===== src/rtl/sr_latch_ctrl.sv =====
// Round-robin controller driving timed active-low set/reset pulses into one shared NAND SR latch.
// Optional macro SR_LATCH_CTRL_SKIP_EN: skip the pulse when the latch already holds the commanded value.
module sr_latch_ctrl #(
  parameter int NREQ    = 4,
  parameter int PULSE_W = 2,
  parameter int GAP_W   = 1
) (
  input  logic            clk,
  input  logic            rst_n,
  input  logic [NREQ-1:0] req,
  input  logic [NREQ-1:0] cmd,
  input  logic            q,
  output logic            s_n,
  output logic            r_n,
  output logic [NREQ-1:0] grant,
  output logic            done,
  output logic            mismatch,
  output logic            busy
);

  localparam int IW   = $clog2(NREQ);
  localparam int CMAX = (PULSE_W > GAP_W) ? PULSE_W : GAP_W;
  localparam int CW   = $clog2(CMAX + 1);

  typedef enum logic [1:0] {IDLE, PULSE, GAP, CHECK} state_t;

  state_t          state, state_d;
  logic [IW-1:0]   ptr, ptr_d;
  logic [IW-1:0]   win, win_d;
  logic [IW-1:0]   pick;
  logic [IW:0]     scan;
  logic            found;
  logic            op, op_d;
  logic [CW-1:0]   cnt, cnt_d;
  logic [NREQ-1:0] grant_d;
  logic            s_n_d, r_n_d;
  logic            q_meta, q_sync;

  // Round-robin scan: first asserted request at or above the pointer, wrapping around.
  always_comb begin
    found = 1'b0;
    pick  = '0;
    scan  = '0;
    for (int i = 0; i < NREQ; i++) begin
      scan = {1'b0, ptr} + (IW+1)'(i);
      if (scan >= (IW+1)'(NREQ)) scan = scan - (IW+1)'(NREQ);
      if (!found && req[scan[IW-1:0]]) begin
        found = 1'b1;
        pick  = scan[IW-1:0];
      end
    end
  end

  always_comb begin
    state_d = state;
    ptr_d   = ptr;
    win_d   = win;
    op_d    = op;
    cnt_d   = cnt;
    grant_d = grant;
    case (state)
      IDLE: begin
        if (found) begin
          grant_d = NREQ'(1) << pick;
          win_d   = pick;
          op_d    = cmd[pick];
          cnt_d   = '0;
`ifdef SR_LATCH_CTRL_SKIP_EN
          state_d = (q_sync == cmd[pick]) ? CHECK : PULSE;
`else
          state_d = PULSE;
`endif
        end
      end
      PULSE: begin
        if (cnt == CW'(PULSE_W - 1)) begin
          state_d = GAP;
          cnt_d   = '0;
        end else begin
          cnt_d = cnt + CW'(1);
        end
      end
      GAP: begin
        if (cnt == CW'(GAP_W - 1)) state_d = CHECK;
        else                       cnt_d = cnt + CW'(1);
      end
      CHECK: begin
        state_d = IDLE;
        grant_d = '0;
        ptr_d   = (win == IW'(NREQ - 1)) ? '0 : win + IW'(1);
      end
      default: state_d = IDLE;
    endcase
    // Latch drives derive from the next state so that only one of them can ever be low.
    s_n_d = ~((state_d == PULSE) &  op_d);
    r_n_d = ~((state_d == PULSE) & ~op_d);
  end

  always_ff @(posedge clk or negedge rst_n) begin
    if (!rst_n) begin
      state  <= IDLE;
      ptr    <= '0;
      win    <= '0;
      op     <= 1'b0;
      cnt    <= '0;
      grant  <= '0;
      s_n    <= 1'b1;
      r_n    <= 1'b1;
      q_meta <= 1'b0;
      q_sync <= 1'b0;
    end else begin
      state  <= state_d;
      ptr    <= ptr_d;
      win    <= win_d;
      op     <= op_d;
      cnt    <= cnt_d;
      grant  <= grant_d;
      s_n    <= s_n_d;
      r_n    <= r_n_d;
      q_meta <= q;
      q_sync <= q_meta;
    end
  end

  assign done     = (state == CHECK);
  assign mismatch = done & (q_sync != op);
  assign busy     = (state != IDLE);

endmodule

===== config.mk =====
export PLATFORM = ihp-sg13g2
export DESIGN_NAME = sr_latch_ctrl
export DESIGN_NICKNAME = d
export VERILOG_FILES = /design/src/rtl/sr_latch_ctrl.sv
export SDC_FILE = /design/constraint.sdc
export NUM_CORES = 1
export LEC_CHECK = 0
export ABC_AREA = 1
export CORE_AREA = 20 20 83 86
export DETAILED_ROUTE_END_ITERATION = 8
export DIE_AREA = 0 0 103 106
export DONT_BUFFER_PORTS = 1
export PLACE_DENSITY = 0.69
export SLEW_MARGIN = 20
export SYNTH_ARGS = -nofsm -noshare
export SYNTH_HDL_FRONTEND = slang
export SYNTH_SLANG_ARGS = --single-unit

===== constraint.sdc =====
create_clock -name clk -period 1.39 [get_ports clk]
set_input_delay 0.0695 -clock clk [delete_from_list [all_inputs] [get_ports clk]]
set_output_delay 0.0695 -clock clk [all_outputs]
set_load 0.02 [all_outputs]

## Word level (Yosys, flattened, before mapping)

Cells that the tools add are included.

- Bits in writable memories: 0
- Output and inout bits: 9
- Input bits: 11
- Bits in latches: 0
- Bits in read-only memories: 0
- Logic and storage cells: 93
- Flip-flop bits (word level): 17
- Memories: 0

- Equality and inequality tests: 9
- Multiply operators: 0
- Reduce and logical (&&, ||, !) cells: 14
- Add/sub/neg operators: 9
- Bitwise logic cells: 6
- Muxes and demuxes: 35
- Magnitude comparators: 9
- Divide/modulo/power cells: 0
- Shift-type cells: 1

Operators by type and width:

| kind | count |
|---|---|
| 2-bit 2-to-1 mux | 15 |
| 2-bit by 3-bit less-than comparator with 1-bit output (second input constant) | 5 |
| 1-bit 2-to-1 mux | 11 |
| 1-bit binary-select mux with 2-bit select | 5 |
| 3-bit >= comparator (second input constant) | 3 |
| 2-bit case mux with 4 select lines | 1 |
| 4-bit case mux with 2 select lines | 1 |
| 2-bit by 1-bit subtractor with 2-bit output (second input constant) | 4 |
| 2-bit by 2-bit adder with 3-bit output (second input constant) | 2 |
| 2-bit by 1-bit equality test with 1-bit output (second input constant) | 3 |
| 2-bit equality test (second input constant) | 3 |
| 2-bit case mux with 3 select lines | 1 |
| 2-bit by 1-bit adder with 2-bit output (second input constant) | 2 |
| 2-bit zero test | 2 |
| 4-bit 2-to-1 mux | 1 |
| 2-bit != test (second input constant) | 2 |
| 2-bit AND reduction | 2 |
| 2-bit nonzero test | 2 |
| 1-bit by 2-bit left shift with 4-bit output (first input constant) | 1 |
| 2-bit by 1-bit adder with 3-bit output (second input constant) | 1 |
| 1-bit bitwise AND | 3 |
| 2-bit by 3-bit >= comparator with 1-bit output (second input constant) | 1 |
| 1-bit logical AND | 3 |
| 1-bit zero test | 3 |
| 4 further kinds | 6 |

## Logic depth before layout (Yosys ltp)

Gate-level depths: netlist of the first run.

- Word-level depth: 21
- Mapped depth: 14
- Gate-level depth less buffers: 14

## Worst setup path before layout of the first run

OpenSTA, ideal clock, no wires.

- Kind: register to register
- Start: reg ptr[0]
- End: reg op
- Stages on the path, launching flop included: 14
- Data arrival time: 1.087 ns
- Required time: 1.267 ns
- Path slack: 0.180 ns
- Library setup time: 0.123 ns
- Period minus slack after synthesis: 1.210 ns
- Buffers on the path: 1
- Cell sequence: dfrbpq_1 > buf_16 > xnor2_1 > nand2_1 > nand2_2 > nor2_2 > nand2_2 > inv_2 > nor2_2 > nand2b_2 > nand2_2 > nor2b_2 > nor3_2 > nor2_1

- Cells in the longest elaborated chain, start to end: 18
- Elaborated cells on any way between the ends: 41
- Those cells by class: add/sub: 7; order compare: 4; mux: 24; reduce/logical: 6

Ends and longest elaborated chain:

| what | RTL line | RTL |
|---|---|---|
| from (decl) | 28 | `logic [IW-1:0] ptr, ptr_d;` |
| from (signal assigned) | 113 | `ptr <= ptr_d;` |
| parallel branches: the longest is 16 deep, another holds 2-bit by 1-bit adder with 3-bit output | - |  |
| 1-bit 2-to-1 mux (*) | 63 | `if (found) begin` |
| 1-bit 2-to-1 mux (*) | 61 | `case (state)` |
| via op_d | 33 | `logic op, op_d;` |
| to (signal assigned) | 115 | `op <= op_d;` |
| to (decl) | 33 |  |

Mark *: on every way through the listed nets, which the timed path passes. The select of a mux whose other input is x is not followed.
A chain may end at the register's enable or synchronous reset.

## Final worst setup path of the first run

Ends and elaborated chain as after synthesis.

==> impl_metrics.yaml, run 1 <==
run_status:
  status: "finished clean"
global_route:
  grt_max_degree: 18
  grt_usage_pct: 4.66
  grt_overflow: 0
  grt_pass1_wl_mm: 5.59
  antenna_found_initial: 0
  grt_pass1_vias: 1000
synthesis:
  synth_cell_type_count: 23
  synth_simple_gate_area_share_pct: 39.9
  synthMuxAreaShare_pct: 0
  mappedNetlistArea_um2: 2040
  synth_area_leaders: "dfrbpq_1, nand2_1, nor2_1"
  yosysTopAreaCell: "dfrbpq_1"
  ys_ff_latch: 17
  synth_compound_area_share_pct: 8.19
  synth.most_common_cell: "nand2_1"
  yosys_warnings: 1
  yosys_most_used_dff: "dfrbpq_1"
  syn_avg_cell_area_um2: 12.8
  synthDominantCellAreaShare_pct: 40.8
  synth_comb_area_leader: "simple AND/OR/NAND/NOR gates"
  yosysSeqAreaShare_pct: 40.8
  synthTopCellsByCount: "nand2_1, nor2_1, inv_1, dfrbpq_1, a21oi_1"
  synthXorXnorAreaFrac_pct: 2.14
  syn-num-nets: 170
  postSynthCellCount: 159
setup_path:
  cp.arrival_ns: 1.42
  crit_fanout: 7
  required_ns: 1.47
  crit_path_end_kind: "flip-flop"
  crit_type: "flip-flop to flip-flop"
  worst_setup_path_start_kind: "flip-flop"
power:
  ir_worst_vdd_mv: 14.0
  power_frac_comb_pct: 47.9
  pwr-share-clk_pct: 8.0
  power_density_nw_per_um2: 1040
  intPower_mw: 1.43
  total_power_mw: 2.35
  pwr-share-seq_pct: 44.1
  p_switching_uw: 917
  switching_share_pct: 39.0
  power_leakage_nw: 103
sta:
  maxSlewViolCount: 0
  slew_headroom_pct: 91.1
  fmax_ghz: 0.743
  period_share_pct: 96.8
  drv_fanout: 0
  worst_slew_pin_slew_ns: 0.222
  finClkSkew_ns: 0.00578
  rsz0062_at_grt: "yes"
  finalSetupViolCount: 0
  holdWs_ns: 0.112
  min_period_ns: 1.35
  finalHoldViolCount: 0
cells_and_area:
  fill_cells: 222
  diodes: 0
  final_nets: 193
  fin_area_um2: 2250
  layout-drive-gt1-share_pct: 19.1
  utilization_pct: 59.6
  syn_to_final_growth_pct: 10.3
  multi_input_area_um2: 1050
  regArea_um2: 835
  final_cells: 183
floorplan:
  die-area_um2: 10900
  core_area_um2: 3770
  io_pins: 20
  die_y_um: 106
  tapcell.inserted: 0
  rows: 16
  die_width_um: 103
  start_util_pct: 54.0
route:
  metal4WireLength_um: 110
  wl_metal2_mm: 1.85
  drc: 0
  drt_iter0_markers: 24
  first_pass_iters: 4
  wire_per_inst_um: 19.1
  postRouteAntennaNets: 0
  via_per_inst: 5.48
  wl_metal3_mm: 1.53
  detail_route.wirelength_mm: 3.49
  num_vias: 1002
clocking:
  cts_buffers: 5
  clk_path_buf_depth: 2
  clock-sinks: 17
  clkTransAtPathRegs_ns: 0.06
  clk_latency_ns: 0.19
  clockRootBuffer: "buf_2"
  htree_num_levels: 2
  cts_tree: "built"
min_path:
  hold_path.class: "primary input to flip-flop"
flow_run:
  drv_cap: 0
placement:
  port_buffers: 0
  place_area_um2: 2030
  dp_cells: 163
  dpl.hpwl_mm: 2.68
  gp_congestion: 0.481
sequential cells by signal (all words and copies together), names as in the netlist:
register  cells
grant         4
r_n           1
cnt           2
ptr           2
q_meta        1
q_sync        1
state         2
win           2
s_n           1
op            1
cell families (layout without fill, tap and decap cells):
family | Yosys count | in the layout
buffers and inverters | 25 | 49
flip-flops | 17 | 17
AO/OA/AOI/OAI | 17 | 17
AND/OR/NAND/NOR | 97 | 97
XOR/XNOR | 3 | 3
cell usage in the layout, fill, tap and decap left out, types with 2 or more instances in the layout:
cell            n
a21o_1          2
a21oi_1         7
a21oi_2         2
buf_1          12
buf_2           7
dfrbpq_1       16
dlygate4sd3_1   2
inv_1          25
nand2_1        40
nand2_2         8
nand2b_2        2
nand3_1         6
nand4_1         2
nor2_1         18
nor2_2          9
nor2b_1         2
nor3_1          6
nor3_2          2
o21ai_1         6
xnor2_1         2
critical path, stage by stage (launching register included):
cell and delay (ns):
dfrbpq_2 0.25, buf_8 0.10, xnor2_1 0.14, nand2_1 0.09, nand2_2 0.07, nor2_2 0.05
nand2_2 0.04, nand3_1 0.15, nand3_1 0.10, nand2_1 0.08, nor3_2 0.11, nor2_1 0.05
per-layer routing:
layer	GRT usage [%]	share of wire, %	up-vias
Metal1	-	-	552
Metal5	0	0	-
Metal4	0	3.2	0
Metal2	12.3	53	426
Metal3	7.14	44	24
power by group through the flow:
stage               Clock, mW  Combinational, mW  Sequential [mW]
floorplan                   0              0.854             1.02
global placement            0              0.978             1.04
detailed placement          0               1.00             1.05
CTS                     0.191               1.02             1.04
global route            0.209               1.27             1.05
finish                  0.188               1.13             1.04
area by class of cell:
cell class                      count  area share, %
Clock buffer                        5           2.02
Clock inverter                      3          0.726
Inverter                           24           6.13
Multi-Input combinational cell    117           46.9
Sequential cell                    17           37.1
Timing Repair Buffer               17           7.18
path summary, 6_finish.rpt:
path | slack, ns | from | end | depth (start not counted)
worst max-delay path | 0.04 | ptr[0]$_DFFE_PN0P_ | op$_DFF_PN0_ | 11
worst min-delay path | 0.11 | cmd[1] | r_n$_DFF_PN1_ | 3
worst max register to register | 0.04 | ptr[0]$_DFFE_PN0P_ | op$_DFF_PN0_ | 11
worst min register to register | 0.20 | q_meta$_DFF_PN0_ | q_sync$_DFF_PN0_ | 0
max in group asynchronous | 0.43 | rst_n | cnt[1]$_DFFE_PN0P_ | 3
min in group asynchronous | 0.42 | rst_n | s_n$_DFF_PN1_ | 1
per-stage QoR:
stage	setup TNS [ns]	setup slack (ns)
after floorplan	0	0.180
after global placement	0	0.0736
after detailed placement	0	0.00599
after CTS	0	0.0587
after global routing	-0.164	-0.0546
final	0	0.0446
timing repair:
| action | 4_1_cts | 5_1_grt |
|---|---|---|
| setup buffers | 0 | 8 |
| resized for setup | 1 | 11 |
| hold endpoints to repair | 18 | 0 |
| pin swaps | 0 | 3 |
| hold buffers | 2 | 0 |
| setup endpoints to repair | 2 | 6 |
Note: power is estimated with default switching activity, not from simulation.
==> run 2, diff against run 1 <==
--- a/config.mk
+++ b/config.mk
@@ -10,7 +10,7 @@
 export DETAILED_ROUTE_END_ITERATION = 8
 export DIE_AREA = 0 0 103 106
 export DONT_BUFFER_PORTS = 1
-export PLACE_DENSITY = 0.69
+export PLACE_DENSITY = 0.72
 export SLEW_MARGIN = 20
 export SYNTH_ARGS = -nofsm -noshare
 export SYNTH_HDL_FRONTEND = slang
==> constraint.sdc (replaced) <==
create_clock -name clk -period 1.1 [get_ports clk]
set_input_delay 0.055 -clock clk [delete_from_list [all_inputs] [get_ports clk]]
set_output_delay 0.055 -clock clk [all_outputs]
set_load 0.02 [all_outputs]
==> impl_metrics.yaml, run 2 (same netlist as run 1, synthesis figures left out) <==
sta:
  rsz0062_at_grt: "yes"
  fmax_ghz: 0.731
  finalHoldViolCount: 0
  slew_headroom_pct: 91.2
  finalWorstSetupSlack_ns: -0.268
  min_period_ns: 1.37
  holdWs_ns: 0.0924
  finalSetupViolCount: 11
  tns_ns: -2.09
  period_share_pct: 124
  maxSlewViolCount: 0
  worst_slew_pin_slew_ns: 0.220
  finClkSkew_ns: 0.00298
  drv_fanout: 0
power:
  pwr-share-seq_pct: 38.8
  p_switching_mw: 1.37
  ir_worst_vdd_mv: 10.6
  intPower_mw: 2.00
  switching_share_pct: 40.7
  pwr-share-clk_pct: 7.0
  power_density_nw_per_um2: 1370
  power_frac_comb_pct: 54.2
  power_leakage_nw: 94.3
global_route:
  antenna_found_initial: 0
  grt_max_degree: 18
  use_metal3_pct: 7.24
  grt_pass1_wl_mm: 6.37
  use_metal2_pct: 15.3
  grt_pass1_vias: 1043
  use_metal4_pct: 0
  grt_usage_pct: 5.32
  grt_overflow: 0
  grt-busiest-layer: "Metal2"
route:
  drc: 0
  num_vias: 1146
  wire_per_inst_um: 20.8
  drt_iter0_markers: 95
  postRouteAntennaNets: 0
  detail_route.wirelength_mm: 4.22
  via_per_inst: 5.65
  first_pass_iters: 4
cells_and_area:
  layout-drive-gt1-share_pct: 26.6
  final_cell_mix: "nand2_1, buf_1, inv_1"
  top_register: "grant"
  fill_cells: 202
  final_common_cell: "nand2_1"
  largest_reg_flops: 4
  final_cells: 203
  final_nets: 213
  utilization_pct: 65.2
  syn_to_final_growth_pct: 20.6
  diodes: 0
placement:
  port_buffers: 0
  dpl.hpwl_mm: 3.14
  dp_cells: 183
  gp_congestion: 0.534
setup_path:
  worst_setup_path_start_kind: "flip-flop"
  crit_buf_inv: 3
  cp_slowest_stage_delay_ns: 0.25
  cp_slowest_cell: "dfrbpq_2"
  regToRegStartpoint: "ptr[0]$_DFFE_PN0P_"
  crit_chain: "inv_4 > nor2_2 > nor2_2 > nor2_2 > buf_1 > nand2_2 > nand2_2 > nand2_2 > a21oi_2 > nand3_1 > inv_1 > nor3_2 > nor3_2"
  crit_path_end_kind: "flip-flop"
  crit_fanout: 7
  path_delay_family: "simple AND/OR/NAND/NOR gates"
  required_ns: 1.16
  cp.arrival_ns: 1.43
  crit_type: "flip-flop to flip-flop"
  crit_start: "ptr[0]$_DFFE_PN0P_"
floorplan:
  die_width_um: 103
  die-area_um2: 10900
  tapcell.inserted: 0
  io_pins: 20
  core_area_um2: 3770
  rows: 16
  die_y_um: 106
  start_util_pct: 54.0
clocking:
  cts_tree: "built"
  clockRootBuffer: "buf_2"
  clock-sinks: 17
  clkTransAtPathRegs_ns: 0.05
  clk_path_buf_depth: 2
  cts_buffers: 5
  htree_num_levels: 2
  clk_latency_ns: 0.19
min_path:
  hold_path.class: "primary input to flip-flop"
  worstHoldStart: "cmd[1]"
run_status:
  status: "finished with violations"
  violations: "setup timing"
flow_run:
  drv_cap: 0
[run 2: changes by cell type in the layout (fill, tap and decap cells not counted), sizes merged]
cell / change
buf: +20
[run 2: worst register-to-register path: stages (launching register included)]
cell and delay (ns):
dfrbpq_2 0.25, inv_4 0.06, nor2_2 0.08, nor2_2 0.05, nor2_2 0.10, buf_1 0.11, nand2_2 0.05, nand2_2 0.04
nand2_2 0.05, a21oi_2 0.11, nand3_1 0.12, inv_1 0.06, nor3_2 0.06, nor3_2 0.09
[run 2: power by group through the flow]
stage,Sequential (mW),Combinational (mW),Clock [mW]
after floorplan,1.29,1.08,0
after global placement,1.31,1.43,0
after detailed placement,1.32,1.51,0
after CTS,1.31,1.60,0.243
after global routing,1.32,2.01,0.272
final,1.31,1.82,0.236
[run 2: repair_timing]
item	4_1_cts	5_1_grt
pin swaps	12	19
resized for setup	10	16
hold endpoints to repair	18	0
setup buffers	1	8
endpoints found under the setup margin	11	12
hold buffers	2	0
[run 2: area by class of cell]
class	instances	area, µm²	share of cell area [%]
Clock buffer	5	45.4	1.84
Clock inverter	3	16.3	0.664
Inverter	24	142	5.75
Multi-Input combinational cell	117	1110	45.2
Sequential cell	17	835	33.9
Timing Repair Buffer	37	310	12.6
[run 2: metal layers]
metal	wire length [µm]	vias to the layer above
Metal4	157	0
Metal5	0	-
Metal3	1690	40
Metal2	2370	515
Metal1	-	591
[run 2: stage by stage]
step / total power [mW] / setup WS, ns / cell area (µm²)
2_1_floorplan: 2.37 / -0.0499 / 2040
3_3_place_gp: 2.74 / -0.158 / 2200
3_5_place_dp: 2.83 / -0.241 / 2200
4_1_cts: 3.15 / -0.207 / 2340
5_1_grt: 3.60 / -0.348 / 2460
6_report: 3.37 / -0.268 / 2460
[run 2: worst paths after layout]
path | to | slack [ns] | cells past startpoint
setup / recovery | s_n$_DFF_PN1_ | -0.27 | 13
hold / removal | r_n$_DFF_PN1_ | 0.09 | 3
setup reg to reg | s_n$_DFF_PN1_ | -0.27 | 13
hold reg to reg | q_sync$_DFF_PN0_ | 0.21 | 0
max in group asynchronous | cnt[1]$_DFFE_PN0P_ | 0.16 | 3
min in group asynchronous | ptr[1]$_DFFE_PN0P_ | 0.39 | 1
==> run 3, diff against run 2 <==
--- a/config.mk
+++ b/config.mk
@@ -6,10 +6,11 @@
 export NUM_CORES = 1
 export LEC_CHECK = 0
 export ABC_AREA = 1
-export CORE_AREA = 20 20 83 86
+export CORE_AREA = 18 18 81 84
 export DETAILED_ROUTE_END_ITERATION = 8
-export DIE_AREA = 0 0 103 106
+export DIE_AREA = 0 0 99 102
 export DONT_BUFFER_PORTS = 1
+export GPL_TIMING_DRIVEN = 0
 export PLACE_DENSITY = 0.72
 export SLEW_MARGIN = 20
 export SYNTH_ARGS = -nofsm -noshare
==> impl_metrics.yaml, run 3 (same netlist as run 1, synthesis figures left out) <==
clocking:
  clockRootBuffer: "buf_2"
  clk_latency_ns: 0.18
  clock-sinks: 17
  clk_path_buf_depth: 2
  cts_tree: "built"
  clkTransAtPathRegs_ns: 0.05
  cts_buffers: 5
  htree_num_levels: 2
setup_path:
  crit_cells: 13
  worst_setup_path_start_kind: "flip-flop"
  required_ns: 1.17
  crit_path_end_kind: "flip-flop"
  cp_slowest_stage_delay_ns: 0.24
  cp.arrival_ns: 1.48
  cp_slowest_cell: "dfrbpq_2"
  crit_fanout: 8
  crit_type: "flip-flop to flip-flop"
  path_delay_family: "simple AND/OR/NAND/NOR gates"
  reg2reg_slack_ns: -0.31
  crit_chain: "buf_16 > buf_16 > xnor2_1 > buf_2 > nor2_2 > a21oi_2 > nand2_1 > nor2_2 > nand2b_2 > nand2_2 > nor2b_2 > nor3_2 > nor2_1"
  r2r_end: "op$_DFF_PN0_"
  r2r_cells: 13
  crit_buf_inv: 3
  regToRegStartpoint: "ptr[0]$_DFFE_PN0P_"
route:
  num_vias: 1077
  wire_per_inst_um: 20.1
  postRouteAntennaNets: 0
  metal4WireLength_um: 109
  via_per_inst: 5.73
  routed.top_layer: "Metal4"
  detail_route.wirelength_mm: 3.77
  drt_iter0_markers: 72
  wl_metal2_mm: 2.28
  drc: 0
  first_pass_iters: 4
  wl_metal3_mm: 1.38
floorplan:
  die_y_um: 102
  die-area_um2: 10100
  core_area_um2: 4010
  die_width_um: 99
  tapcell.inserted: 0
  rows: 17
  io_pins: 20
  start_util_pct: 50.9
sta:
  worst_slew_pin_slew_ns: 0.222
  finalSetupViolCount: 11
  finalHoldViolCount: 0
  fmax_ghz: 0.709
  maxSlewViolCount: 0
  finalWorstSetupSlack_ns: -0.311
  finClkSkew_ns: 0.00186
  slew_headroom_pct: 91.1
  rsz0062_at_grt: "yes"
  min_period_ns: 1.41
  drv_fanout: 0
  period_share_pct: 128
flow_run:
  drv_cap: 0
min_path:
  hold_path.class: "primary input to flip-flop"
  hold_path_end: "r_n$_DFF_PN1_"
  worstHoldStart: "cmd[1]"
  holdPathStages: 3
cells_and_area:
  syn_to_final_growth_pct: 17.8
  final_common_cell: "nand2_1"
  final_nets: 198
  layout-drive-gt1-share_pct: 22.9
  largest_reg_flops: 4
  utilization_pct: 59.9
  top_register: "grant"
  diodes: 0
  final_cell_mix: "nand2_1, inv_1, nor2_1"
power:
  power_leakage_nw: 114
  power_density_nw_per_um2: 1350
  ir_worst_vdd_mv: 13.6
global_route:
  grt_max_degree: 18
  grt_usage_pct: 5.48
  grt_overflow: 0
  grt_pass1_wl_mm: 6.08
  grt_pass1_vias: 1004
  antenna_found_initial: 0
placement:
  port_buffers: 0
  dpl.hpwl_mm: 2.85
  gp_congestion: 0.484
  dp_slack_ns: -0.445
run_status:
  status: "finished with violations"
  violations: "setup timing"
run 3: cell types whose count changed in the layout (fill, tap and decap cells not counted), sizes merged:
cell,change
buf,-15
run 3: worst max path at each step:
stage / slack, ns / startpoint / endpoint
after floorplan: -0.05 / ptr[0]$_DFFE_PN0P_ / op$_DFF_PN0_
after global placement: -0.18 / ptr[0]$_DFFE_PN0P_ / op$_DFF_PN0_
after detailed placement: -0.45 / ptr[0]$_DFFE_PN0P_ / op$_DFF_PN0_
after CTS: -0.30 / ptr[0]$_DFFE_PN0P_ / op$_DFF_PN0_
after global routing: -0.41 / ptr[0]$_DFFE_PN0P_ / grant[1]$_DFFE_PN0P_
final: -0.31 / ptr[0]$_DFFE_PN0P_ / op$_DFF_PN0_
run 3: worst reg2reg max path, stage by stage (launching register included):
cell	delay, ns
dfrbpq_2	0.24
buf_16	0.09
buf_16	0.07
xnor2_1	0.10
buf_2	0.12
nor2_2	0.04
a21oi_2	0.07
nand2_1	0.07
nor2_2	0.14
nand2b_2	0.08
nand2_2	0.04
nor2b_2	0.04
nor3_2	0.14
nor2_1	0.06
run 3: timing repair:
action | in CTS | in global routing
hold buffers | 2 | 0
resized for setup | 16 | 6
endpoints found under the setup margin | 12 | 12
hold endpoints to repair | 18 | 0
setup buffers | 10 | 5
pin swaps | 11 | 9
run 3: area by class of cell:
cell class | count | area, µm²
Timing Repair Buffer | 21 | 243
Clock inverter | 3 | 16.3
Buffer | 1 | 45.4
Inverter | 24 | 140
Sequential cell | 17 | 835
Multi-Input combinational cell | 117 | 1080
Clock buffer | 5 | 45.4
Fill cell | 221 | 1610
run 3: through the flow:
stage                     total power, mW  cells  cell area [µm²]  hold slack (ns)  TNS, ns
after floorplan                      2.37    159             2040           0.0872   -0.120
after global placement               2.57    159             2040           0.0874   -0.961
after CTS                            3.14    180             2320            0.110    -1.83
after global routing                 3.49    188             2400           0.0966    -3.32
final                                3.25    188             2400            0.107    -1.97
after detailed placement             2.65    161             2060           0.0874    -3.36
run 3: routing by layer:
metal   up-vias  global-route usage (%)
Metal1      562                       -
Metal3       23                    7.13
Metal5        -                       0
Metal4        0                  0.0940
Metal2      492                    15.6
run 3: report_power, final:
part,total (mW),switching [mW],internal (mW)
registers,1.31,0.147,1.16
logic,1.71,0.983,0.727
clock network,0.229,0.131,0.0982
total,3.25,1.26,1.99
